Note: the PDK is modified. The flow below ran on ASAP7 with modified .lib files, in which the cells' delays, pin capacitances and power were randomly rescaled. The results are therefore not those of the original ASAP7. The other PDK files (.lef, .gds, wire RC) are unchanged.

===== src/rtl/rrip_victim_sequencer_if.sv =====
// ---------------------------------------------------------------------------
// rrip_victim_sequencer_if
//   Bundle between the cache controller / SHiP predictor side (master) and
//   the RRIP victim sequencer (slave).
//
//   hit_valid, hit_index, hit_way   : cache hit notification (master -> slave)
//   miss_req, miss_index, ins_rrpv  : victim request + insertion RRPV
//   miss_ready                      : sequencer idle, miss_req accepted
//   victim_valid, victim_way        : one-cycle victim result pulse
//   busy                            : sequencer not idle
// ---------------------------------------------------------------------------
interface rrip_victim_sequencer_if #(
    parameter int SET_SIZE    = 2,
    parameter int INDEX_WIDTH = 6,
    parameter int M           = 2
);
    logic                   hit_valid;
    logic [INDEX_WIDTH-1:0] hit_index;
    logic [SET_SIZE-1:0]    hit_way;
    logic                   miss_req;
    logic [INDEX_WIDTH-1:0] miss_index;
    logic [M-1:0]           ins_rrpv;
    logic                   miss_ready;
    logic                   victim_valid;
    logic [SET_SIZE-1:0]    victim_way;
    logic                   busy;

    modport master (
        output hit_valid, hit_index, hit_way, miss_req, miss_index, ins_rrpv,
        input  miss_ready, victim_valid, victim_way, busy
    );

    modport slave (
        input  hit_valid, hit_index, hit_way, miss_req, miss_index, ins_rrpv,
        output miss_ready, victim_valid, victim_way, busy
    );
endinterface


===== src/rtl/rrip_victim_sequencer.sv =====
// ---------------------------------------------------------------------------
// rrip_victim_sequencer
//   Owns the M-bit RRPV array for every set/way of a set-associative cache and
//   selects a victim way on a miss using the RRIP scan/age loop. The chosen
//   way is loaded with the insertion RRPV supplied by the SHiP predictor.
//   Hits promote the hit way to IMMEDIATE (0) in any FSM state.
//
//   Ports:
//     clk    : clock
//     rst_n  : synchronous, active-low reset (all RRPVs -> DISTANT, FSM idle)
//     bus    : rrip_victim_sequencer_if.slave (hit, miss request, victim out)
//
//   Timing: a miss accepted in cycle T reports its victim in T+2+2k
//   (k = aging rounds) and the sequencer is ready again in T+3+2k.
// ---------------------------------------------------------------------------
module rrip_victim_sequencer #(
    parameter int ASSOCIATIVITY = 4,
    parameter int SET_SIZE      = 2,
    parameter int DEPTH         = 64,
    parameter int INDEX_WIDTH   = 6,
    parameter int M             = 2
) (
    input  logic                    clk,
    input  logic                    rst_n,
    rrip_victim_sequencer_if.slave  bus
);

    localparam logic [M-1:0] DISTANT   = '1;
    localparam logic [M-1:0] IMMEDIATE = '0;

    typedef enum logic [1:0] {
        IDLE    = 2'd0,
        SCAN    = 2'd1,
        AGE     = 2'd2,
        INSTALL = 2'd3
    } state_t;

    state_t state, state_nxt;

    // RRPV storage: one packed row of ways per set.
    logic [ASSOCIATIVITY-1:0][M-1:0] rrpv [DEPTH];

    // Request context captured at acceptance; the requester may change its
    // inputs freely afterwards.
    logic [INDEX_WIDTH-1:0] lat_index;
    logic [M-1:0]           lat_rrpv;
    logic [SET_SIZE-1:0]    lat_way;

    logic                      accept;
    logic [ASSOCIATIVITY-1:0]  distant_vec;
    logic                      found;
    logic [SET_SIZE-1:0]       found_way;

    assign accept = bus.miss_req && (state == IDLE);

    // ------------------------------------------------------------------
    // Scan of the latched set: per-way DISTANT match, then lowest index.
    // ------------------------------------------------------------------
    for (genvar w = 0; w < ASSOCIATIVITY; w++) begin : g_way_match
        assign distant_vec[w] = (rrpv[lat_index][w] == DISTANT);
    end

    assign found = |distant_vec;

    always_comb begin
        found_way = '0;
        // Walk downward so the lowest matching way is the last assignment.
        for (int w = ASSOCIATIVITY - 1; w >= 0; w--) begin
            if (distant_vec[w]) begin
                found_way = SET_SIZE'(w);
            end
        end
    end

    // ------------------------------------------------------------------
    // FSM
    // ------------------------------------------------------------------
    always_ff @(posedge clk) begin
        if (!rst_n) begin
            state <= IDLE;
        end else begin
            state <= state_nxt;
        end
    end

    always_comb begin
        state_nxt = state;
        case (state)
            IDLE:    if (accept) state_nxt = SCAN;
            SCAN:    state_nxt = found ? INSTALL : AGE;
            AGE:     state_nxt = SCAN;
            INSTALL: state_nxt = IDLE;
            default: state_nxt = IDLE;
        endcase
    end

    // ------------------------------------------------------------------
    // Request context
    // ------------------------------------------------------------------
    always_ff @(posedge clk) begin
        if (!rst_n) begin
            lat_index <= '0;
            lat_rrpv  <= '0;
            lat_way   <= '0;
        end else begin
            if (accept) begin
                lat_index <= bus.miss_index;
                lat_rrpv  <= bus.ins_rrpv;
            end
            if (state == SCAN && found) begin
                lat_way <= found_way;
            end
        end
    end

    // ------------------------------------------------------------------
    // RRPV array update. Statement order sets priority on collisions:
    // aging < hit promotion < install. So a hit during AGE keeps the hit
    // way at IMMEDIATE while the rest of the set ages, and an install on
    // the same way as a concurrent hit keeps the insertion value.
    // Aging never wraps: AGE is only entered when no way is DISTANT.
    // ------------------------------------------------------------------
    always_ff @(posedge clk) begin
        if (!rst_n) begin
            for (int s = 0; s < DEPTH; s++) begin
                rrpv[s] <= {ASSOCIATIVITY{DISTANT}};
            end
        end else begin
            if (state == AGE) begin
                for (int w = 0; w < ASSOCIATIVITY; w++) begin
                    rrpv[lat_index][w] <= rrpv[lat_index][w] + M'(1);
                end
            end
            if (bus.hit_valid) begin
                rrpv[bus.hit_index][bus.hit_way] <= IMMEDIATE;
            end
            if (state == INSTALL) begin
                rrpv[lat_index][lat_way] <= lat_rrpv;
            end
        end
    end

    // ------------------------------------------------------------------
    // Outputs (Moore)
    // ------------------------------------------------------------------
    assign bus.miss_ready   = (state == IDLE);
    assign bus.busy         = (state != IDLE);
    assign bus.victim_valid = (state == INSTALL);
    assign bus.victim_way   = lat_way;

endmodule


===== src/flat_wrapper.sv =====
// flat-port wrapper written by rule: the top's interface ports become plain ports
module rrip_victim_sequencer_flat 
#(
    parameter int ASSOCIATIVITY = 4,
    parameter int SET_SIZE      = 2,
    parameter int DEPTH         = 64,
    parameter int INDEX_WIDTH   = 6,
    parameter int M             = 2
)
  (clk, rst_n, bus_hit_valid, bus_hit_index, bus_hit_way, bus_miss_req, bus_miss_index, bus_ins_rrpv, bus_miss_ready, bus_victim_valid, bus_victim_way, bus_busy);
  rrip_victim_sequencer_if #(.SET_SIZE(SET_SIZE), .INDEX_WIDTH(INDEX_WIDTH), .M(M)) bus_i ();
  input  logic clk;
  input  logic rst_n;
  input wire logic [$bits(bus_i.hit_valid)-1:0] bus_hit_valid;
  input wire logic [$bits(bus_i.hit_index)-1:0] bus_hit_index;
  input wire logic [$bits(bus_i.hit_way)-1:0] bus_hit_way;
  input wire logic [$bits(bus_i.miss_req)-1:0] bus_miss_req;
  input wire logic [$bits(bus_i.miss_index)-1:0] bus_miss_index;
  input wire logic [$bits(bus_i.ins_rrpv)-1:0] bus_ins_rrpv;
  output wire logic [$bits(bus_i.miss_ready)-1:0] bus_miss_ready;
  output wire logic [$bits(bus_i.victim_valid)-1:0] bus_victim_valid;
  output wire logic [$bits(bus_i.victim_way)-1:0] bus_victim_way;
  output wire logic [$bits(bus_i.busy)-1:0] bus_busy;
  assign bus_i.hit_valid = bus_hit_valid;
  assign bus_i.hit_index = bus_hit_index;
  assign bus_i.hit_way = bus_hit_way;
  assign bus_i.miss_req = bus_miss_req;
  assign bus_i.miss_index = bus_miss_index;
  assign bus_i.ins_rrpv = bus_ins_rrpv;
  assign bus_miss_ready = bus_i.miss_ready;
  assign bus_victim_valid = bus_i.victim_valid;
  assign bus_victim_way = bus_i.victim_way;
  assign bus_busy = bus_i.busy;
  rrip_victim_sequencer #(.ASSOCIATIVITY(ASSOCIATIVITY), .SET_SIZE(SET_SIZE), .DEPTH(DEPTH), .INDEX_WIDTH(INDEX_WIDTH), .M(M)) u_core (.clk(clk), .rst_n(rst_n), .bus(bus_i));
endmodule

===== config.mk =====
export PLATFORM = asap7
export DESIGN_NAME = rrip_victim_sequencer_flat
export DESIGN_NICKNAME = d
export VERILOG_FILES = /design/src/rtl/rrip_victim_sequencer_if.sv /design/src/rtl/rrip_victim_sequencer.sv /design/src/flat_wrapper.sv
export SDC_FILE = /design/constraint.sdc
export NUM_CORES = 1
export LEC_CHECK = 0
export ABC_CLOCK_PERIOD_IN_PS = 803
export BUFFER_PORTS_ARGS = -buffer_cell BUFx2_ASAP7_75t_R
export CAP_MARGIN = 20
export CORE_UTILIZATION = 35
export CORNER = WC
export CTS_BUF_LIST = BUFx8_ASAP7_75t_R
export DETAILED_ROUTE_END_ITERATION = 6
export SLEW_MARGIN = 20
export SYNTH_ARGS = -nofsm -noshare
export SYNTH_HDL_FRONTEND = slang
export SYNTH_SLANG_ARGS = --single-unit
export WC_NLDM_LIB_FILES = /design/modified/asap7sc7p5t_AO_RVT_SS_nldm_211120.lib /design/modified/asap7sc7p5t_INVBUF_RVT_SS_nldm_220122.lib /design/modified/asap7sc7p5t_OA_RVT_SS_nldm_211120.lib /design/modified/asap7sc7p5t_SIMPLE_RVT_SS_nldm_211120.lib /design/modified/asap7sc7p5t_SEQ_RVT_SS_nldm_220123.lib

===== constraint.sdc =====
# times in ps, capacitances in fF
create_clock -name clk -period 803 [get_ports clk]
set_clock_uncertainty 15 [all_clocks]
set_input_delay 80.3 -clock clk [delete_from_list [all_inputs] [get_ports clk]]
set_output_delay 80.3 -clock clk [all_outputs]
set_load 1 [all_outputs]

===== asap7_excerpts/config.mk =====
# Excerpt of asap7/config.mk
# A value set with ?= is a default, which the design's own settings replace.
export DONT_USE_CELLS          = *x1p*_ASAP7* *xp*_ASAP7*
export DONT_USE_CELLS          += SDF* ICG*
export IO_PLACER_H             ?= M4
export IO_PLACER_V             ?= M5
export MIN_ROUTING_LAYER       ?= M2
export MIN_CLK_ROUTING_LAYER   ?= M4
export MAX_ROUTING_LAYER       ?= M7

===== asap7_excerpts/tech.lef =====
# Excerpt of asap7/lef/asap7_tech_1x_201209.lef
LAYER M1
  TYPE ROUTING ;
  DIRECTION VERTICAL ;
  PITCH 0.036 ;
  WIDTH 0.018 ;
END M1
LAYER M2
  TYPE ROUTING ;
  DIRECTION HORIZONTAL ;
  WIDTH 0.018 ;
  PITCH 0.045 0.036 ;
END M2
LAYER M3
  TYPE ROUTING ;
  DIRECTION VERTICAL ;
  PITCH 0.036 ;
  WIDTH 0.018 ;
END M3
LAYER M4
  TYPE ROUTING ;
  DIRECTION HORIZONTAL ;
  PITCH 0.048 ;
  WIDTH 0.024 ;
END M4
LAYER M5
  TYPE ROUTING ;
  DIRECTION VERTICAL ;
  PITCH 0.048 ;
  WIDTH 0.024 ;
END M5
LAYER M6
  TYPE ROUTING ;
  DIRECTION HORIZONTAL ;
  PITCH 0.064 ;
  WIDTH 0.032 ;
END M6
LAYER M7
  TYPE ROUTING ;
  DIRECTION VERTICAL ;
  PITCH 0.064 ;
  WIDTH 0.032 ;
  TYPE ROUTING ;
  DIRECTION VERTICAL ;
END M7
# Excerpt of asap7/lef/asap7sc7p5t_28_R_1x_220121a.lef
SITE asap7sc7p5t
  CLASS CORE ;
  SIZE 0.054 BY 0.270 ;
END asap7sc7p5t

===== asap7_excerpts/setRC.tcl =====
# Excerpt of asap7/setRC.tcl
# kohm/um and fF/um, for estimates until the routed wires are extracted.
set_layer_rc -layer M2 -resistance 4.62311E-02 -capacitance 1.84542E-01
set_layer_rc -layer M3 -resistance 3.63251E-02 -capacitance 1.53955E-01
set_layer_rc -layer M4 -resistance 2.03083E-02 -capacitance 1.89434E-01
set_layer_rc -layer M5 -resistance 1.93005E-02 -capacitance 1.71593E-01
set_layer_rc -layer M6 -resistance 1.18619E-02 -capacitance 1.76146E-01
set_layer_rc -layer M7 -resistance 1.25311E-02 -capacitance 1.47030E-01
set_wire_rc -signal -resistance 3.23151E-02 -capacitance 1.73323E-01
set_wire_rc -clock -resistance 5.13971E-02 -capacitance 1.44549E-01

===== asap7_excerpts/modified/cells.lib =====
/* modified .lib: these are not the original PDK's values */
/* An excerpt, not the whole library; the values are the modified ones that the flow read. Cells:
   for some kinds of gate, the type with the most total area after synthesis of the first run. It
   also covers part of the worst setup path after layout of the first run. Delay tables are given
   for some arcs of that path, cut to the rows and columns near its slews and loads. Where several
   tables fit an arc's edges, the slowest sets its delay; tables that set no delay on this path are
   left out. The other tables are samples, cut to their first index points. Units and nominal
   conditions, the same in each file, are given once. Other cells, attributes and tables are
   omitted. */
/* /design/modified/asap7sc7p5t_AO_RVT_SS_nldm_211120.lib (modified) */
library (asap7sc7p5t_AO_RVT_SS_nldm_211120) {
  delay_model : table_lookup;
  capacitive_load_unit (1,ff);
  leakage_power_unit : "1pW";
  time_unit : "1ps";
  voltage_unit : "1V";
  input_threshold_pct_fall : 50;
  input_threshold_pct_rise : 50;
  nom_voltage : 0.63;
  output_threshold_pct_fall : 50;
  output_threshold_pct_rise : 50;
  slew_lower_threshold_pct_fall : 10;
  slew_lower_threshold_pct_rise : 10;
  slew_upper_threshold_pct_fall : 90;
  slew_upper_threshold_pct_rise : 90;
  lu_table_template (delay_template_7x7_x1) {
    variable_1 : input_net_transition;
    variable_2 : total_output_net_capacitance;
  }
  cell (AOI211x1_ASAP7_75t_R) {
    area : 0.17496;
    pin (Y) {
      direction : output;
      function : "(!A1 * !B * !C) + (!A2 * !B * !C)";
      max_capacitance : 46.08;
      timing () {
        related_pin : "C";
        timing_sense : negative_unate;
        timing_type : combinational;
        when : "(!A1 * A2 * !B)";
        cell_rise (delay_template_7x7_x1) {
          index_1 ("10, 20, 40");
          index_2 ("0.72, 1.44, 2.88");
          values ( \
            "33.6389, 45.7419, 69.5066", \
            "37.9384, 50.1776, 73.9837", \
            "46.5339, 59.8687, 83.7289" \
          );
        }
      }
    }
    pin (A1) {
      direction : input;
      capacitance : 0.882448;
      rise_capacitance : 0.879435;
      fall_capacitance : 0.882448;
    }
    pin (A2) {
      direction : input;
      capacitance : 0.97772;
      rise_capacitance : 0.966699;
      fall_capacitance : 0.97772;
    }
    pin (B) {
      direction : input;
      capacitance : 0.951335;
      rise_capacitance : 0.941203;
      fall_capacitance : 0.951335;
    }
    pin (C) {
      direction : input;
      capacitance : 1.04911;
      rise_capacitance : 1.04911;
      fall_capacitance : 1.04581;
    }
  }
  cell (AOI21x1_ASAP7_75t_R) {
    area : 0.11664;
    leakage_power () {
      value : 795.859;
    }
    pin (Y) {
      direction : output;
      function : "(!A1 * !B) + (!A2 * !B)";
      max_capacitance : 23.04;
    }
    pin (A1) {
      direction : input;
      capacitance : 1.19416;
      rise_capacitance : 1.18414;
      fall_capacitance : 1.19416;
    }
    pin (A2) {
      direction : input;
      capacitance : 1.02701;
      rise_capacitance : 1.02701;
      fall_capacitance : 1.0244;
    }
    pin (B) {
      direction : input;
      capacitance : 1.23697;
      rise_capacitance : 1.23697;
      fall_capacitance : 1.23452;
    }
  }
}
/* /design/modified/asap7sc7p5t_INVBUF_RVT_SS_nldm_220122.lib (modified) */
library (asap7sc7p5t_INVBUF_RVT_SS_nldm_211120) {
  lu_table_template (delay_template_7x7_x1) {
    variable_1 : input_net_transition;
    variable_2 : total_output_net_capacitance;
  }
  cell (BUFx16f_ASAP7_75t_R) {
    area : 0.32076;
    pin (Y) {
      direction : output;
      function : "A";
      max_capacitance : 737.28;
      timing () {
        related_pin : "A";
        timing_sense : positive_unate;
        timing_type : combinational;
        cell_rise (delay_template_7x7_x1) {
          index_1 ("20, 40, 80");
          index_2 ("11.52, 23.04");
          values ( \
            "40.4873, 47.6727", \
            "49.2831, 56.4985", \
            "62.8007, 70.3515" \
          );
        }
      }
    }
    pin (A) {
      direction : input;
      capacitance : 1.82801;
      rise_capacitance : 1.82801;
      fall_capacitance : 1.82655;
    }
  }
  cell (BUFx2_ASAP7_75t_R) {
    area : 0.0729;
    leakage_power () {
      value : 697.783;
    }
    pin (Y) {
      direction : output;
      function : "A";
      max_capacitance : 92.16;
    }
    pin (A) {
      direction : input;
      capacitance : 0.42546;
      rise_capacitance : 0.42546;
      fall_capacitance : 0.425355;
    }
  }
  cell (INVx13_ASAP7_75t_R) {
    area : 0.2187;
    pin (Y) {
      direction : output;
      function : "!A";
      max_capacitance : 737.28;
      timing () {
        related_pin : "A";
        timing_sense : negative_unate;
        timing_type : combinational;
        cell_rise (delay_template_7x7_x1) {
          index_1 ("80, 160, 320");
          index_2 ("11.52, 23.04");
          values ( \
            "38.1859, 52.7838", \
            "49.2822, 70.1489", \
            "64.8052, 92.2402" \
          );
        }
      }
    }
    pin (A) {
      direction : input;
      capacitance : 8.17618;
      rise_capacitance : 8.17618;
      fall_capacitance : 8.1651;
    }
  }
  cell (INVx1_ASAP7_75t_R) {
    area : 0.04374;
    leakage_power () {
      value : 304.078;
    }
    pin (Y) {
      direction : output;
      function : "!A";
      max_capacitance : 46.08;
    }
    pin (A) {
      direction : input;
      capacitance : 0.682944;
      rise_capacitance : 0.682944;
      fall_capacitance : 0.682172;
    }
  }
}
/* /design/modified/asap7sc7p5t_OA_RVT_SS_nldm_211120.lib (modified) */
library (asap7sc7p5t_OA_RVT_SS_nldm_211120) {
  lu_table_template (delay_template_7x7_x1) {
    variable_1 : input_net_transition;
    variable_2 : total_output_net_capacitance;
  }
  power_lut_template (power_template_7x7_x1) {
    variable_1 : input_transition_time;
    variable_2 : total_output_net_capacitance;
  }
  cell (OA211x2_ASAP7_75t_R) {
    area : 0.11664;
    leakage_power () {
      value : 1032.57;
    }
    pin (Y) {
      direction : output;
      function : "(A1 * B * C) + (A2 * B * C)";
      max_capacitance : 92.16;
      internal_power () {
        related_pin : "C";
        when : "(!A1 * A2 * B)";
        rise_power (power_template_7x7_x1) {
          index_1 ("5, 10");
          index_2 ("1.44, 2.88");
          values ( \
            "0.142762, 0.146503", \
            "0.142091, 0.145843" \
          );
        }
      }
    }
    pin (A1) {
      direction : input;
      capacitance : 0.38464;
      rise_capacitance : 0.382546;
      fall_capacitance : 0.38464;
    }
    pin (A2) {
      direction : input;
      capacitance : 0.409193;
      rise_capacitance : 0.409193;
      fall_capacitance : 0.40881;
    }
    pin (B) {
      direction : input;
      capacitance : 0.310201;
      rise_capacitance : 0.310201;
      fall_capacitance : 0.305945;
    }
    pin (C) {
      direction : input;
      capacitance : 0.318883;
      rise_capacitance : 0.318883;
      fall_capacitance : 0.313029;
    }
  }
  cell (OA31x2_ASAP7_75t_R) {
    area : 0.2187;
    pin (Y) {
      direction : output;
      function : "(A1 * B1) + (A2 * B1) + (A3 * B1)";
      max_capacitance : 92.16;
      timing () {
        related_pin : "A2";
        timing_sense : positive_unate;
        timing_type : combinational;
        cell_rise (delay_template_7x7_x1) {
          index_1 ("20, 40, 80");
          index_2 ("2.88, 5.76");
          values ( \
            "64.8678, 79.1381", \
            "74.191, 88.2773", \
            "90.2186, 104.533" \
          );
        }
      }
    }
    pin (A1) {
      direction : input;
      capacitance : 0.697978;
      rise_capacitance : 0.689519;
      fall_capacitance : 0.697978;
    }
    pin (A2) {
      direction : input;
      capacitance : 0.701598;
      rise_capacitance : 0.695099;
      fall_capacitance : 0.701598;
    }
    pin (A3) {
      direction : input;
      capacitance : 0.853476;
      rise_capacitance : 0.853476;
      fall_capacitance : 0.850807;
    }
    pin (B1) {
      direction : input;
      capacitance : 0.396234;
      rise_capacitance : 0.396234;
      fall_capacitance : 0.391388;
    }
  }
}
/* /design/modified/asap7sc7p5t_SIMPLE_RVT_SS_nldm_211120.lib (modified) */
library (asap7sc7p5t_SIMPLE_RVT_SS_nldm_211120) {
  lu_table_template (delay_template_7x7_x1) {
    variable_1 : input_net_transition;
    variable_2 : total_output_net_capacitance;
  }
  power_lut_template (power_template_7x7_x1) {
    variable_1 : input_transition_time;
    variable_2 : total_output_net_capacitance;
  }
  cell (AND3x1_ASAP7_75t_R) {
    area : 0.08748;
    leakage_power () {
      value : 889.602;
    }
    pin (Y) {
      direction : output;
      function : "(A * B * C)";
      max_capacitance : 46.08;
      timing () {
        related_pin : "B";
        timing_sense : positive_unate;
        timing_type : combinational;
        cell_rise (delay_template_7x7_x1) {
          index_1 ("20, 40");
          index_2 ("0.72, 1.44, 2.88");
          values ( \
            "47.449, 54.9098, 67.9336", \
            "53.4406, 60.8609, 73.864" \
          );
        }
      }
    }
    pin (A) {
      direction : input;
      capacitance : 0.680348;
      rise_capacitance : 0.678337;
      fall_capacitance : 0.680348;
    }
    pin (B) {
      direction : input;
      capacitance : 0.633805;
      rise_capacitance : 0.633805;
      fall_capacitance : 0.62246;
    }
    pin (C) {
      direction : input;
      capacitance : 0.632825;
      rise_capacitance : 0.632825;
      fall_capacitance : 0.619288;
    }
  }
  cell (NAND2x1_ASAP7_75t_R) {
    area : 0.08748;
    leakage_power () {
      value : 407.96;
    }
    pin (Y) {
      direction : output;
      function : "(!A) + (!B)";
      max_capacitance : 46.08;
      timing () {
        related_pin : "B";
        timing_sense : negative_unate;
        timing_type : combinational;
        cell_fall (delay_template_7x7_x1) {
          index_1 ("20, 40, 80");
          index_2 ("0.72, 1.44, 2.88");
          values ( \
            "21.8437, 27.7139, 37.8763", \
            "28.1955, 36.2566, 48.9469", \
            "36.0923, 47.1502, 64.6981" \
          );
        }
      }
      internal_power () {
        related_pin : "B";
        rise_power (power_template_7x7_x1) {
          index_1 ("5, 10");
          index_2 ("0.72, 1.44, 2.88");
          values ( \
            "0.209026, 0.215564, 0.22032", \
            "0.200441, 0.208628, 0.214298" \
          );
        }
      }
    }
    pin (A) {
      direction : input;
      capacitance : 0.739919;
      rise_capacitance : 0.739919;
      fall_capacitance : 0.713936;
    }
    pin (B) {
      direction : input;
      capacitance : 0.739555;
      rise_capacitance : 0.739482;
      fall_capacitance : 0.739555;
    }
  }
  cell (NOR2x1_ASAP7_75t_R) {
    area : 0.08748;
    leakage_power () {
      value : 689.79;
    }
    pin (Y) {
      direction : output;
      function : "(!A * !B)";
      max_capacitance : 46.08;
      timing () {
        related_pin : "A";
        timing_sense : negative_unate;
        timing_type : combinational;
        cell_rise (delay_template_7x7_x1) {
          index_1 ("5, 10");
          index_2 ("0.72, 1.44");
          values ( \
            "14.2236, 18.9667", \
            "15.8883, 20.6666" \
          );
        }
      }
    }
    pin (A) {
      direction : input;
      capacitance : 1.15645;
      rise_capacitance : 1.1231;
      fall_capacitance : 1.15645;
    }
    pin (B) {
      direction : input;
      capacitance : 1.17545;
      rise_capacitance : 1.17545;
      fall_capacitance : 1.17334;
    }
  }
  cell (OR3x1_ASAP7_75t_R) {
    area : 0.08748;
    leakage_power () {
      value : 492.713;
    }
    pin (Y) {
      direction : output;
      function : "(A) + (B) + (C)";
      max_capacitance : 46.08;
      timing () {
        related_pin : "B";
        timing_sense : positive_unate;
        timing_type : combinational;
        cell_fall (delay_template_7x7_x1) {
          index_1 ("40, 80");
          index_2 ("1.44, 2.88");
          values ( \
            "71.0482, 82.5554", \
            "80.9312, 92.8504" \
          );
        }
      }
    }
    pin (A) {
      direction : input;
      capacitance : 0.648031;
      rise_capacitance : 0.648031;
      fall_capacitance : 0.647158;
    }
    pin (B) {
      direction : input;
      capacitance : 0.602866;
      rise_capacitance : 0.595085;
      fall_capacitance : 0.602866;
    }
    pin (C) {
      direction : input;
      capacitance : 0.60348;
      rise_capacitance : 0.592938;
      fall_capacitance : 0.60348;
    }
  }
  cell (XNOR2x2_ASAP7_75t_R) {
    area : 0.16038;
    leakage_power () {
      value : 1443.18;
    }
    pin (Y) {
      direction : output;
      function : "(A * B) + (!A * !B)";
      max_capacitance : 92.16;
      timing () {
        related_pin : "A";
        timing_sense : positive_unate;
        timing_type : combinational;
        when : "B";
        cell_rise (delay_template_7x7_x1) {
          index_1 ("5, 10, 20");
          index_2 ("1.44, 2.88, 5.76");
          values ( \
            "33.5149, 39.7001, 50.3871", \
            "34.9058, 41.0932, 51.7812", \
            "37.6472, 43.8232, 54.5145" \
          );
        }
      }
    }
    pin (A) {
      direction : input;
      capacitance : 0.811972;
      rise_capacitance : 0.811239;
      fall_capacitance : 0.811972;
    }
    pin (B) {
      direction : input;
      capacitance : 0.772912;
      rise_capacitance : 0.772912;
      fall_capacitance : 0.696283;
    }
  }
}
/* /design/modified/asap7sc7p5t_SEQ_RVT_SS_nldm_220123.lib (modified) */
library (asap7sc7p5t_SEQ_RVT_SS_nldm_220123) {
  lu_table_template (delay_template_7x7) {
    variable_1 : input_net_transition;
    variable_2 : total_output_net_capacitance;
  }
  power_lut_template (passive_power_template_7x1) {
    variable_1 : input_transition_time;
  }
  cell (DFFHQNx1_ASAP7_75t_R) {
    area : 0.2916;
    leakage_power () {
      value : 1227.81;
    }
    pin (QN) {
      direction : output;
      function : "IQN";
      max_capacitance : 46.08;
    }
    pin (CLK) {
      direction : input;
      capacitance : 0.513634;
      rise_capacitance : 0.513552;
      fall_capacitance : 0.513634;
      internal_power () {
        when : "(!D * !QN)";
        fall_power (passive_power_template_7x1) {
          index_1 ("5, 10, 20");
          values ( \
            "0.600232, 0.597435, 0.591986" \
          );
        }
      }
    }
    pin (D) {
      direction : input;
      capacitance : 0.603435;
      rise_capacitance : 0.603435;
      fall_capacitance : 0.596456;
    }
    ff (IQN,IQNN) {
      clocked_on : "CLK";
      next_state : "!D";
    }
  }
  cell (DFFHQNx3_ASAP7_75t_R) {
    area : 0.32076;
    pin (QN) {
      direction : output;
      function : "IQN";
      max_capacitance : 92.16;
      timing () {
        related_pin : "CLK";
        timing_sense : non_unate;
        timing_type : rising_edge;
        cell_fall (delay_template_7x7) {
          index_1 ("20, 40");
          index_2 ("2.88, 5.76");
          values ( \
            "118.118, 130.942", \
            "125.277, 138.088" \
          );
        }
      }
    }
    pin (CLK) {
      direction : input;
      capacitance : 0.514595;
      rise_capacitance : 0.514595;
      fall_capacitance : 0.513881;
    }
    pin (D) {
      direction : input;
      capacitance : 0.603796;
      rise_capacitance : 0.603796;
      fall_capacitance : 0.596787;
    }
    ff (IQN,IQNN) {
      clocked_on : "CLK";
      next_state : "!D";
    }
  }
}

The following results are with the modified .lib, not the original.
---- The excerpt's cells in the synthesized netlist of the first run ----
instances and area
  cell                           number  area (µm²)
  DFFHQNx1                       530     154.548
  OA211x2                        327     38.141
  NAND2x1                        343     30.006
  AOI21x1                        247     28.810
  BUFx2                          391     28.504
  AND3x1                         289     25.282
  OR3x1                          275     24.057
  INVx1                          403     17.627
  NOR2x1                         95      8.311
  AOI211x1                       11      1.925
  XNOR2x2                        5       0.802
  OA31x2                         3       0.656
  types not in the excerpt (33)  1125    122.880
  all cells                      4044    481.548

---- Worst setup path after layout of the first run, arc by arc ----
With extracted wires. A load is pins plus wire; the timer also models wire resistance, so a delay can differ from the table's value at that load.
launch
  path kind ............................... flip-flop to flip-flop
  clock arrival at the launching flip-flop .. 173.1 ps
arc by arc
  cell      pins     transitions  wire delay to the input (ps)  input slew (ps)  load capacitance (fF)  arc delay (ps)  output arrival (ps)
  DFFHQNx3  CLK->QN  rise->fall   0.0                           26.9             4.08                   125.9           298.9
  BUFx16f   A->Y     fall->fall   0.2                           59.3             43.06                  68.8            367.9
  INVx13    A->Y     fall->rise   18.1                          80.7             14.66                  40.9            427.0
  BUFx16f   A->Y     rise->rise   4.2                           56.4             22.64                  57.1            488.4
  NAND2x1   B->Y     rise->fall   10.6                          53.5             0.58                   29.1            528.0
  AO33x2    A2->Y    fall->fall   0.0                           31.6             2.24                   121.6           649.7
  OR3x1     B->Y     fall->fall   0.6                           49.9             2.33                   80.4            730.7
  AND5x1    B->Y     fall->fall   0.6                           46.2             1.89                   63.0            794.3
  AOI211x1  C->Y     fall->rise   0.3                           33.6             0.88                   46.7            841.3
  OA31x2    A2->Y    rise->rise   0.1                           66.0             4.65                   93.2            934.6
  BUFx6f    A->Y     rise->rise   0.3                           60.3             10.50                  56.9            991.7
  BUFx12f   A->Y     rise->rise   1.9                           44.5             7.97                   43.2            1036.8
  AND3x1    B->Y     rise->rise   5.0                           28.1             0.68                   49.5            1091.3
  OA21x2    A1->Y    rise->rise   0.1                           29.7             0.64                   47.5            1138.9
at the end point
  data arrival time ....................... 1138.9 ps
  required time ........................... 935.2 ps
  slack ................................... -203.7 ps

The following results are with the modified .lib, not the original.
==> results of run 1 <==
-- worst max-delay path by stage --
stage,from,to,slack [ps]
global placement,flip-flop,u_core.rrpv[4][5],-219
CTS,flip-flop,u_core.rrpv[59][1],-184
global route,flip-flop,u_core.rrpv[6][5],-216
floorplan,flip-flop,u_core.rrpv[17][5],-100
detailed placement,flip-flop,u_core.rrpv[6][5],-226
finish,flip-flop,u_core.rrpv[6][5],-204
-- synthesized netlist by cell type, types with 7 or more instances --
| cell type | n |
|---|---|
| DFFHQNx1_ASAP7_75t_R | 530 |
| OA211x2_ASAP7_75t_R | 327 |
| OA33x2_ASAP7_75t_R | 7 |
| AND3x1_ASAP7_75t_R | 289 |
| OR4x1_ASAP7_75t_R | 7 |
| AOI211x1_ASAP7_75t_R | 11 |
| NAND2x1_ASAP7_75t_R | 343 |
| AOI21x1_ASAP7_75t_R | 247 |
| OR5x1_ASAP7_75t_R | 22 |
| OA21x2_ASAP7_75t_R | 127 |
| AO222x2_ASAP7_75t_R | 7 |
| BUFx3_ASAP7_75t_R | 109 |
| AO32x1_ASAP7_75t_R | 230 |
| OAI21x1_ASAP7_75t_R | 40 |
| NOR2x1_ASAP7_75t_R | 95 |
| BUFx12f_ASAP7_75t_R | 13 |
| INVx1_ASAP7_75t_R | 403 |
| BUFx6f_ASAP7_75t_R | 31 |
| BUFx2_ASAP7_75t_R | 391 |
| AO21x1_ASAP7_75t_R | 113 |
| AO33x2_ASAP7_75t_R | 11 |
| BUFx4f_ASAP7_75t_R | 15 |
| AND2x2_ASAP7_75t_R | 187 |
| AND4x1_ASAP7_75t_R | 8 |
| AOI22x1_ASAP7_75t_R | 95 |
| OR2x2_ASAP7_75t_R | 68 |
| OR3x1_ASAP7_75t_R | 275 |
-- worst register-to-register path: stages (launching register included) --
cell	delay [ps]
DFFHQNx3_ASAP7_75t_R	126
BUFx16f_ASAP7_75t_R	69
INVx13_ASAP7_75t_R	59
BUFx16f_ASAP7_75t_R	61
NAND2x1_ASAP7_75t_R	40
AO33x2_ASAP7_75t_R	122
OR3x1_ASAP7_75t_R	81
AND5x1_ASAP7_75t_R	64
AOI211x1_ASAP7_75t_R	47
OA31x2_ASAP7_75t_R	93
BUFx6f_ASAP7_75t_R	57
BUFx12f_ASAP7_75t_R	45
AND3x1_ASAP7_75t_R	55
OA21x2_ASAP7_75t_R	48
-- final cells by class --
class	instances	area, um^2	area share [%]
Clock buffer	130	22.74	4.394
Sequential cell	530	154.6	29.87
Multi-Input combinational cell	2547	261.7	50.56
Tap cell	343	10.00	1.932
Timing Repair Buffer	420	48.16	9.303
Inverter	406	18.24	3.524
Timing Repair inverter	4	0.7436	0.1436
Clock inverter	24	1.443	0.2788
-- report_power, final --
part           switching (W)  total [W]  leakage, nW  internal, W
Sequential        0.00000688   0.000837          688     0.000829
Combinational       0.000329   0.000599         2210     0.000268
Clock               0.000267   0.000864          167     0.000597
-- state kept, by name (all words and copies together), names as in the netlist, named ones only --
name / count
u_core.rrpv: 512
u_core.bus.victim_way: 2
u_core.state: 2
u_core.lat_index: 6
u_core.lat_rrpv: 2
-- stage by stage --
stage / setup WS, ps / instances / area (um^2) / power [W] / utilization (%)
finish: -203.7 / 4404 / 517.6 / 0.002300 / 37.78
global route: -215.7 / 4404 / 517.6 / 0.002334 / 37.78
CTS: -184.1 / 4399 / 516.6 / 0.002286 / 37.70
detailed placement: -226.4 / 4203 / 482.5 / 0.001361 / 35.21
global placement: -219.1 / 4201 / 482.3 / 0.001360 / 35.20
floorplan: -99.62 / 4044 / 483.0 / 0.001300 / -
-- kinds of logic (layout without fill, tap and decap cells) --
| group | Yosys count | in the layout | synth area share (%) |
|---|---|---|---|
| compound gates | 1232 | 1232 | 29.89 |
| flops | 530 | 530 | 32.09 |
| buf+inv | 967 | 984 | 13.66 |
| simple gates | 1308 | 1308 | 24.12 |
| xor+xnor | 7 | 7 | 0.2362 |
-- routing by layer --
layer  vias to the layer above  wire (um)
M1                       14030          -
M5                           6        381
M7                           -          6
M3                        2952       7316
M2                       21970       5408
M4                         310       1901
M6                           2          3
-- what timing repair did --
action,4_1_cts,5_1_grt
pin swaps,35,14
endpoints found under the setup margin,515,515
endpoints found under the hold margin,16,4
hold buffers,11,2
gates resized for setup,111,10
setup buffers,16,1
cloned,15,0
==> metrics.txt, run 1 <==
# TYPE chip_impl_metric gauge
chip_impl_metric{name="routedWlPerCell",unit="um"} 3.410
chip_impl_metric{name="die_width",unit="um"} 39.09
chip_impl_info{name="worst_setup_path_start_kind",value="flip-flop"} 1
chip_impl_metric{name="final_period_util",unit="%"} 125.4
chip_impl_metric{name="syn_inst",unit=""} 4044
chip_impl_metric{name="grt_pass1_vias",unit=""} 32910
chip_impl_metric{name="worstPathMaxFanout",unit=""} 19
chip_impl_metric{name="hold_depth",unit=""} 3
chip_impl_metric{name="power.density_cell_area",unit="nW/um^2"} 4444
chip_impl_metric{name="floorplan.core_area",unit="um^2"} 1370
chip_impl_metric{name="io_pins",unit=""} 25
chip_impl_metric{name="clk_latency",unit="ps"} 175
chip_impl_metric{name="clkSinkCount",unit=""} 530
chip_impl_info{name="path_delay_family",value="compound AO/OA/AOI/OAI gates"} 1
chip_impl_info{name="synth_top_area_cell",value="DFFHQNx1_ASAP7_75t_R"} 1
chip_impl_metric{name="synth-seq-area-share",unit="%"} 32.09
chip_impl_metric{name="share_of_post_route_cells_with_drive_strength_above_1",unit="%"} 33.27
chip_impl_metric{name="ys_async_sr_fraction",unit="%"} 0
chip_impl_metric{name="grtUsagem4",unit="%"} 3.263
chip_impl_metric{name="post_drt_via_cell_ratio",unit=""} 8.915
chip_impl_metric{name="syn-cell-area",unit="um^2"} 481.5
chip_impl_metric{name="globalplace.congestion",unit=""} 0.6153
chip_impl_metric{name="grt.m3_usage",unit="%"} 23.30
chip_impl_info{name="hold_wc_startpoint",value="bus_miss_index[2]"} 1
chip_impl_metric{name="total_leakage_power",unit="nW"} 3062
chip_impl_metric{name="cts_inserted_buffers",unit=""} 87
chip_impl_info{name="grt-busiest-layer",value="M2"} 1
chip_impl_metric{name="initialDrtViolationCount",unit=""} 1066
chip_impl_metric{name="n_fill_cell",unit=""} 6470
chip_impl_metric{name="synth-seq-cells",unit=""} 530
chip_impl_metric{name="fmax",unit="GHz"} 0.9933
chip_impl_info{name="rr_endpoint",value="u_core.rrpv[6][5]"} 1
chip_impl_metric{name="first_pass_iters",unit=""} 4
chip_impl_metric{name="setup.reg_to_reg.worst_slack",unit="ps"} -204
chip_impl_metric{name="fin_setup_tns",unit="ps"} -90290
chip_impl_metric{name="synth_fp_nets",unit=""} 4064
chip_impl_metric{name="grt_max_degree",unit=""} 67
chip_impl_metric{name="finalSetupViolations",unit=""} 515
chip_impl_metric{name="whs",unit="ps"} 14.28
chip_impl_metric{name="ir_drop",unit="mV"} 1.804
chip_impl_metric{name="count_of_h_tree_levels_built_during_cts",unit=""} 3
chip_impl_metric{name="fp.dieH",unit="um"} 39.09
chip_impl_metric{name="timing.final.max_slew_violations",unit=""} 0
chip_impl_info{name="cts-root-buf",value="BUFx8_ASAP7_75t_R"} 1
chip_impl_metric{name="synth.avg_cell_area",unit="um^2"} 0.1191
chip_impl_metric{name="timing.critical_path.depth",unit=""} 13
chip_impl_metric{name="row_count",unit=""} 137
chip_impl_metric{name="final_antenna_net_count",unit=""} 0
chip_impl_info{name="post_synth_main_area_contributors",value="DFFHQNx1_ASAP7_75t_R, OA211x2_ASAP7_75t_R, NAND2x1_ASAP7_75t_R"} 1
chip_impl_metric{name="tightestPinTransition",unit="ps"} 260.8
chip_impl_info{name="violations",value="setup timing"} 1
chip_impl_metric{name="finalWorstSetupSlack",unit="ps"} -203.7
chip_impl_metric{name="gr-total-overflow",unit=""} 0
chip_impl_info{name="cpMostUsedCell",value="BUFx16f_ASAP7_75t_R"} 1
chip_impl_metric{name="cts.path.max_buffers",unit=""} 3
chip_impl_metric{name="cells_on_worst_reg2reg_path",unit=""} 13
chip_impl_info{name="outcome",value="complete, but fails checks"} 1
chip_impl_metric{name="grt_pass1_wl",unit="mm"} 21.04
chip_impl_metric{name="start_util",unit="%"} 35.14
chip_impl_info{name="hp-class",value="input port to flip-flop"} 1
chip_impl_metric{name="worst_ep_arrival_time",unit="ps"} 1139
chip_impl_info{name="worstSetupEndpointType",value="flip-flop"} 1
chip_impl_info{name="mostFrequentLayoutCell",value="DFFHQNx1_ASAP7_75t_R"} 1
chip_impl_metric{name="route.vias.total",unit=""} 39260
chip_impl_metric{name="placed_wire_length_estimate",unit="mm"} 10.20
chip_impl_info{name="cts_tree",value="built"} 1
chip_impl_metric{name="io_buffer_count",unit=""} 24
chip_impl_metric{name="groute.usage.overall",unit="%"} 11.34
chip_impl_metric{name="layout.nets",unit=""} 4016
chip_impl_metric{name="report.final.hold_viol_count",unit=""} 0
chip_impl_metric{name="cap_violations",unit=""} 0
chip_impl_info{name="cp_cell_sequence",value="BUFx16f -> INVx13 -> BUFx16f -> NAND2x1 -> AO33x2 -> OR3x1 -> AND5x1 -> AOI211x1 -> OA31x2 -> BUFx6f -> BUFx12f -> AND3x1 -> OA21x2"} 1
chip_impl_metric{name="routed_wirelength",unit="mm"} 15.02
chip_impl_metric{name="yosysWarningCount",unit=""} 1
chip_impl_metric{name="crit_buf_inv",unit=""} 5
chip_impl_metric{name="crit_path_max_incr_delay",unit="ps"} 126
chip_impl_metric{name="grt_use_m2",unit="%"} 26.39
chip_impl_info{name="master_of_the_slowest_instance_on_the_critical_path",value="DFFHQNx3_ASAP7_75t_R"} 1
chip_impl_metric{name="synth_cell_type_count",unit=""} 45
chip_impl_info{name="final_cell_mix",value="DFFHQNx1_ASAP7_75t_R, INVx1_ASAP7_75t_R, NAND2x1_ASAP7_75t_R"} 1
chip_impl_metric{name="worst-endpoint-required",unit="ps"} 935
chip_impl_info{name="grt_setup_unrepaired",value="yes"} 1
chip_impl_metric{name="netlist.area_leader.share",unit="%"} 32.09
chip_impl_info{name="criticalPathCategory",value="flip-flop to flip-flop"} 1
chip_impl_metric{name="clock_transition_at_the_register_clock_pins_on_the_worst_setup_and_hold_paths_after_cts",unit="ps"} 27
chip_impl_metric{name="finalWorstPathRequiredPeriod",unit="ps"} 1007
chip_impl_metric{name="die_area",unit="um^2"} 1528
chip_impl_metric{name="insertedDiodeCount",unit=""} 0
chip_impl_metric{name="worst_relative_slew_slack",unit="%"} 18.49
chip_impl_metric{name="route.detailed.drc",unit=""} 0
chip_impl_info{name="yosys_most_used_dff",value="DFFHQNx1_ASAP7_75t_R"} 1
chip_impl_metric{name="syn2layout_area_growth",unit="%"} 7.497
(Power assumes the default switching activity.)
==> run 2, diff against run 1 <==
Settings changed: ABC_CLOCK_PERIOD_IN_PS 803 to 880.
Clock period 803 ps to 880 ps, I/O delays scaled along.
The following results are with the modified .lib, not the original.
==> metrics.txt, run 2 (synthesis gave the netlist of run 1 again) <==
# TYPE chip_impl_metric gauge
chip_impl_metric{name="route.detailed.drc",unit=""} 0
chip_impl_metric{name="io_buffer_count",unit=""} 24
chip_impl_metric{name="ff_latch_area",unit="um^2"} 154.6
chip_impl_info{name="hp-class",value="input port to flip-flop"} 1
chip_impl_metric{name="worst_relative_slew_slack",unit="%"} 15.77
chip_impl_metric{name="final_period_util",unit="%"} 114.9
chip_impl_info{name="largestRegisters",value="u_core.rrpv: 512 flops, u_core.lat_index: 6 flops"} 1
chip_impl_metric{name="ir_drop",unit="mV"} 1.755
chip_impl_info{name="cts-root-buf",value="BUFx8_ASAP7_75t_R"} 1
chip_impl_metric{name="row_count",unit=""} 137
chip_impl_metric{name="cells_on_worst_reg2reg_path",unit=""} 13
chip_impl_metric{name="fp.dieH",unit="um"} 39.09
chip_impl_metric{name="final_util",unit="%"} 37.30
chip_impl_metric{name="preCtsSetupSlack",unit="ps"} -145.0
chip_impl_metric{name="tightestPinTransition",unit="ps"} 269.5
chip_impl_info{name="cpMostUsedCell",value="BUFx12f_ASAP7_75t_R"} 1
chip_impl_metric{name="hold_depth",unit=""} 3
chip_impl_metric{name="grt_pass1_vias",unit=""} 32420
chip_impl_info{name="rr_endpoint",value="u_core.rrpv[58][7]"} 1
chip_impl_info{name="worstSetupEndpointType",value="flip-flop"} 1
chip_impl_info{name="largest_register",value="u_core.rrpv"} 1
chip_impl_metric{name="crit_path_max_incr_delay",unit="ps"} 125
chip_impl_metric{name="start_util",unit="%"} 35.14
chip_impl_metric{name="finalWorstPathRequiredPeriod",unit="ps"} 1011
chip_impl_metric{name="total_leakage_power",unit="nW"} 2965
chip_impl_metric{name="cts.path.max_buffers",unit=""} 3
chip_impl_metric{name="worstPathMaxFanout",unit=""} 25
chip_impl_metric{name="finalSetupViolations",unit=""} 514
chip_impl_metric{name="cap_violations",unit=""} 0
chip_impl_metric{name="share_of_post_route_cells_with_drive_strength_above_1",unit="%"} 31.50
chip_impl_info{name="critPathCapture",value="u_core.rrpv[58][7]"} 1
chip_impl_metric{name="insertedDiodeCount",unit=""} 0
chip_impl_info{name="worst_setup_path_start_kind",value="flip-flop"} 1
chip_impl_metric{name="initialDrtViolationCount",unit=""} 1025
chip_impl_metric{name="clock_transition_at_the_register_clock_pins_on_the_worst_setup_and_hold_paths_after_cts",unit="ps"} 28
chip_impl_info{name="violations",value="setup timing"} 1
chip_impl_metric{name="clk_latency",unit="ps"} 176
chip_impl_metric{name="cts_inserted_buffers",unit=""} 86
chip_impl_metric{name="clkSinkCount",unit=""} 530
chip_impl_metric{name="die_width",unit="um"} 39.09
chip_impl_info{name="mostFrequentLayoutCell",value="DFFHQNx1_ASAP7_75t_R"} 1
chip_impl_metric{name="grt_pass1_wl",unit="mm"} 20.68
chip_impl_info{name="outcome",value="complete, but fails checks"} 1
chip_impl_metric{name="placed_wire_length_estimate",unit="mm"} 9.834
chip_impl_metric{name="count_of_h_tree_levels_built_during_cts",unit=""} 3
chip_impl_metric{name="routed_wirelength",unit="mm"} 14.81
chip_impl_metric{name="multi_input_area",unit="um^2"} 261.7
chip_impl_metric{name="globalplace.congestion",unit=""} 0.6167
chip_impl_metric{name="worst-endpoint-required",unit="ps"} 1003
chip_impl_metric{name="timing.final.max_slew_violations",unit=""} 0
chip_impl_metric{name="worst_ep_arrival_time",unit="ps"} 1134
chip_impl_metric{name="gr-total-overflow",unit=""} 0
chip_impl_metric{name="n_fill_cell",unit=""} 6385
chip_impl_metric{name="power.density_cell_area",unit="nW/um^2"} 4199
chip_impl_info{name="final_cell_mix",value="DFFHQNx1_ASAP7_75t_R, INVx1_ASAP7_75t_R, NAND2x1_ASAP7_75t_R"} 1
chip_impl_metric{name="fin_setup_tns",unit="ps"} -50777
chip_impl_metric{name="design_power_total",unit="W"} 0.002146
chip_impl_metric{name="floorplan.core_area",unit="um^2"} 1370
chip_impl_metric{name="fmax",unit="GHz"} 0.9887
chip_impl_info{name="cp_cell_sequence",value="BUFx6f -> BUFx12f -> BUFx12f -> AND2x4 -> AO211x2 -> OA211x2 -> OA31x2 -> AO221x1 -> NAND2x1 -> XNOR2x2 -> AO21x2 -> BUFx10 -> AOI21x1"} 1
chip_impl_metric{name="groute.usage.overall",unit="%"} 11.12
chip_impl_metric{name="final_antenna_net_count",unit=""} 0
chip_impl_metric{name="io_pins",unit=""} 25
chip_impl_info{name="criticalPathCategory",value="flip-flop to flip-flop"} 1
chip_impl_metric{name="syn2layout_area_growth",unit="%"} 6.149
chip_impl_metric{name="layoutNonFillerInstCount",unit=""} 4308
chip_impl_metric{name="grt_max_degree",unit=""} 73
chip_impl_metric{name="first_pass_iters",unit=""} 6
chip_impl_metric{name="largest_reg_flops",unit=""} 512
chip_impl_metric{name="report.final.hold_viol_count",unit=""} 0
chip_impl_metric{name="die_area",unit="um^2"} 1528
chip_impl_metric{name="layout.nets",unit=""} 3921
chip_impl_metric{name="finalWorstSetupSlack",unit="ps"} -131.4
chip_impl_info{name="master_of_the_slowest_instance_on_the_critical_path",value="DFFHQNx3_ASAP7_75t_R"} 1
chip_impl_info{name="grt_setup_unrepaired",value="yes"} 1
chip_impl_metric{name="post_drt_via_cell_ratio",unit=""} 8.975
chip_impl_metric{name="routedWlPerCell",unit="um"} 3.437
chip_impl_info{name="cts_tree",value="built"} 1
chip_impl_metric{name="setup.reg_to_reg.worst_slack",unit="ps"} -131
chip_impl_metric{name="route.vias.total",unit=""} 38660
chip_impl_metric{name="placed_cells",unit=""} 4103
[run 2: power by group]
group	leakage, nW	total (W)	switching, W	internal [W]
clock	166	0.000788	0.000240	0.000548
sequential	688	0.000764	0.00000673	0.000757
combinational	2110	0.000594	0.000302	0.000290
[run 2: worst min-delay path by stage]
stage                                 start                 end  slack (ps)
after floorplan           u_core.rrpv[1][5]   u_core.rrpv[1][5]         126
after global placement      u_core.state[1]     u_core.state[1]         124
after detailed placement    u_core.state[1]     u_core.state[1]         125
after CTS                   bus_ins_rrpv[1]  u_core.lat_rrpv[1]          10
after global routing      bus_miss_index[5]           flip-flop           7
final                     bus_miss_index[5]           flip-flop          17
[run 2: repair_timing]
| item | CTS | global route |
|---|---|---|
| resized for setup | 81 | 53 |
| hold buffers | 8 | 0 |
| setup endpoints to repair | 515 | 515 |
| pin swaps | 26 | 35 |
| endpoints found under the hold margin | 14 | 0 |
| cloned | 7 | 10 |
| setup buffers | 17 | 12 |
[run 2: per-layer routing]
metal / vias to the layer above / track usage, % / routed length [um]
M7: - / 0 / 0
M6: 0 / 0 / 1
M1: 13840 / - / -
M3: 2926 / 22.16 / 7026
M5: 2 / 2.572 / 492
M2: 21600 / 26.28 / 5427
M4: 304 / 3.195 / 1860
[run 2: layout make-up]
cell class | instances | share of cell area (%)
flip-flops and latches | 530 | 30.25
clock buffers | 131 | 4.484
inverters | 406 | 3.525
multi-input cells | 2547 | 51.19
clock inverters | 21 | 0.2396
well taps | 343 | 1.957
repair buffers | 330 | 8.360
[run 2: metrics by stage]
| stage | instance area (um^2) | hold slack, ps |
|---|---|---|
| final | 511.2 | 16.60 |
| after global routing | 511.2 | 7.294 |
| after CTS | 506.0 | 9.831 |
| after detailed placement | 473.8 | 124.7 |
| after global placement | 473.8 | 124.3 |
| after floorplan | 483.0 | 125.6 |
[run 2: worst max-delay path, delay by kind of cell (launching register included)]
| family | cells | cell delay (ps) |
|---|---|---|
| AO/OA/AOI/OAI | 6 | 427 |
| XOR/XNOR | 1 | 65 |
| buffers and inverters | 4 | 214 |
| flip-flops | 1 | 125 |
| AND/OR/NAND/NOR | 2 | 97 |
==> run 3, diff against run 2 <==
Settings changed: CTS_CLUSTER_DIAMETER from default to 8, PLACE_DENSITY from default to 0.58.
The following results are with the modified .lib, not the original.
==> metrics.txt, run 3 (synthesis gave the netlist of run 1 again) <==
# TYPE chip_impl_metric gauge
chip_impl_info{name="outcome",value="complete, but fails checks"} 1
chip_impl_info{name="violations",value="setup timing"} 1
chip_impl_metric{name="routed-wl-m4",unit="mm"} 1.753
chip_impl_metric{name="clkSinkCount",unit=""} 530
chip_impl_metric{name="insertedDiodeCount",unit=""} 0
chip_impl_metric{name="groute.usage.overall",unit="%"} 11.13
chip_impl_metric{name="register_share_of_total_power",unit="%"} 36.9
chip_impl_metric{name="worst-endpoint-required",unit="ps"} 1004
chip_impl_metric{name="report.final.hold_viol_count",unit=""} 0
chip_impl_info{name="hp-class",value="input port to flip-flop"} 1
chip_impl_metric{name="syn2layout_area_growth",unit="%"} 5.368
chip_impl_metric{name="cts_inserted_buffers",unit=""} 87
chip_impl_metric{name="worstPathMaxFanout",unit=""} 16
chip_impl_metric{name="drt-m2-wl",unit="mm"} 5.510
chip_impl_metric{name="cap_violations",unit=""} 0
chip_impl_metric{name="gr-total-overflow",unit=""} 0
chip_impl_metric{name="power.density_cell_area",unit="nW/um^2"} 4078
chip_impl_metric{name="final_antenna_net_count",unit=""} 0
chip_impl_metric{name="share_of_post_route_cells_with_drive_strength_above_1",unit="%"} 31.58
chip_impl_metric{name="start_util",unit="%"} 35.14
chip_impl_metric{name="io_buffer_count",unit=""} 24
chip_impl_metric{name="net-switching-power",unit="W"} 0.0005385
chip_impl_metric{name="clock_transition_at_the_register_clock_pins_on_the_worst_setup_and_hold_paths_after_cts",unit="ps"} 27
chip_impl_metric{name="finalSetupViolations",unit=""} 515
chip_impl_metric{name="floorplan.core_area",unit="um^2"} 1370
chip_impl_metric{name="layout.nets",unit=""} 3921
chip_impl_info{name="worst_setup_path_start_kind",value="flip-flop"} 1
chip_impl_metric{name="io_pins",unit=""} 25
chip_impl_info{name="largestRegisters",value="u_core.rrpv: 512 flops, u_core.lat_index: 6 flops"} 1
chip_impl_info{name="grt_setup_unrepaired",value="yes"} 1
chip_impl_metric{name="count_of_h_tree_levels_built_during_cts",unit=""} 3
chip_impl_info{name="worstSetupEndpointType",value="flip-flop"} 1
chip_impl_metric{name="finalWorstSetupSlack",unit="ps"} -152.1
chip_impl_metric{name="routedWlPerCell",unit="um"} 3.416
chip_impl_metric{name="routed_wirelength",unit="mm"} 14.71
chip_impl_metric{name="placed_cell_area",unit="um^2"} 477.6
chip_impl_metric{name="final_period_util",unit="%"} 117.3
chip_impl_metric{name="worst_ep_arrival_time",unit="ps"} 1156
chip_impl_metric{name="first_pass_iters",unit=""} 5
chip_impl_metric{name="grt_max_degree",unit=""} 63
chip_impl_info{name="cts-root-buf",value="BUFx8_ASAP7_75t_R"} 1
chip_impl_metric{name="cts.path.max_buffers",unit=""} 3
chip_impl_metric{name="grt_pass1_wl",unit="mm"} 20.66
chip_impl_metric{name="finalWorstPathRequiredPeriod",unit="ps"} 1032
chip_impl_metric{name="clkPwrFrac",unit="%"} 38.3
chip_impl_metric{name="p_comb_share",unit="%"} 24.8
chip_impl_metric{name="whs",unit="ps"} 18.02
chip_impl_metric{name="route.detailed.drc",unit=""} 0
chip_impl_metric{name="clk_latency",unit="ps"} 174
chip_impl_metric{name="die_width",unit="um"} 39.09
chip_impl_metric{name="wl_m3",unit="mm"} 7.065
chip_impl_info{name="mostFrequentLayoutCell",value="DFFHQNx1_ASAP7_75t_R"} 1
chip_impl_metric{name="fmax",unit="GHz"} 0.9689
chip_impl_metric{name="initialDrtViolationCount",unit=""} 934
chip_impl_metric{name="die_area",unit="um^2"} 1528
chip_impl_info{name="final_cell_mix",value="DFFHQNx1_ASAP7_75t_R, INVx1_ASAP7_75t_R, NAND2x1_ASAP7_75t_R"} 1
chip_impl_metric{name="final_area",unit="um^2"} 507.4
chip_impl_metric{name="tightestPinTransition",unit="ps"} 255.5
chip_impl_info{name="hold_wc_startpoint",value="bus_ins_rrpv[1]"} 1
chip_impl_metric{name="largest_reg_flops",unit=""} 512
chip_impl_metric{name="intPower",unit="W"} 0.001528
chip_impl_metric{name="worst_relative_slew_slack",unit="%"} 20.17
chip_impl_info{name="criticalPathCategory",value="flip-flop to flip-flop"} 1
chip_impl_metric{name="row_count",unit=""} 137
chip_impl_metric{name="timing.final.max_slew_violations",unit=""} 0
chip_impl_metric{name="fp.dieH",unit="um"} 39.09
chip_impl_metric{name="post_drt_via_cell_ratio",unit=""} 8.946
chip_impl_metric{name="globalplace.congestion",unit=""} 0.6096
chip_impl_info{name="cts_tree",value="built"} 1
chip_impl_metric{name="ir_drop",unit="mV"} 1.708
chip_impl_info{name="largest_register",value="u_core.rrpv"} 1
chip_impl_metric{name="sw_frac_of_total",unit="%"} 26.02
chip_impl_metric{name="grt_pass1_vias",unit=""} 32030
chip_impl_metric{name="placed_wire_length_estimate",unit="mm"} 10.23
chip_impl_metric{name="route.vias.total",unit=""} 38540
chip_impl_metric{name="total_leakage_power",unit="nW"} 2942
chip_impl_metric{name="preCtsSetupSlack",unit="ps"} -143.5
==> run 3: cell types whose count changed in the layout (fill, tap and decap cells not counted), sizes merged <==
cell / before / now
BUF: 461 / 460
CKINVDC: 0 / 1
==> run 3: repair_timing <==
action	4_1_cts	5_1_grt
setup buffers	5	0
hold buffers	8	0
endpoints found under the hold margin	14	0
gates cloned	0	0
resized for setup	46	11
pin swaps	13	7
endpoints found under the setup margin	515	515
==> run 3: layout make-up <==
class / instances / area, um^2
fillers: 6353 / 862.9
multi-input cells: 2547 / 261.4
flip-flops and latches: 530 / 154.6
repair buffers: 329 / 38.77
clock buffers: 131 / 22.92
inverters: 406 / 18.36
well taps: 343 / 10.00
clock inverters: 22 / 1.327
==> run 3: power by group through the flow <==
stage               logic, W  clock network (W)  registers, W
detailed placement  0.000468                  0      0.000791
finish              0.000512           0.000792      0.000765
global route        0.000523           0.000817      0.000764
CTS                 0.000501           0.000793      0.000765
global placement    0.000467                  0      0.000791
floorplan           0.000399                  0      0.000787
==> run 3: worst max-delay path, stage by stage, from the launching register on <==
cell	delay, ps
DFFHQNx2_ASAP7_75t_R	124
BUFx3_ASAP7_75t_R	55
AND2x2_ASAP7_75t_R	52
BUFx3_ASAP7_75t_R	54
BUFx3_ASAP7_75t_R	55
AO33x2_ASAP7_75t_R	123
OR4x1_ASAP7_75t_R	112
AND5x1_ASAP7_75t_R	79
OR2x2_ASAP7_75t_R	59
XNOR2x1_ASAP7_75t_R	33
OA21x2_ASAP7_75t_R	85
BUFx6f_ASAP7_75t_R	77
AOI21x1_ASAP7_75t_R	46
==> run 3: through the flow <==
step,instances,utilization [%],power [W],TNS [ps]
global placement,4134,34.81,0.001258,-55609
CTS,4304,36.91,0.002059,-49955
global route,4308,37.03,0.002104,-63924
finish,4308,37.03,0.002069,-57227
detailed placement,4138,34.86,0.001259,-57712
floorplan,4044,-,0.001187,-3025
==> run 3: path summary, 6_finish.rpt <==
kind	end	slack [ps]	cells after the start
worst max-delay path	u_core.rrpv[7][3]	-152	12
worst min-delay path	u_core.lat_rrpv[1]	18	3
worst max register to register	u_core.rrpv[7][3]	-152	12
worst min register to register	u_core.state[1]	129	1
==> run 3: metal layers <==
| metal | vias up | track usage [%] | share of wire, % |
|---|---|---|---|
| M2 | 21460 | 26.63 | 37 |
| M4 | 305 | 2.916 | 12 |
| M3 | 2932 | 22.35 | 48 |
| M6 | 0 | 0 | 0 |
| M7 | - | 0 | 0 |
| M1 | 13840 | - | - |
| M5 | 4 | 2.279 | 2.6 |
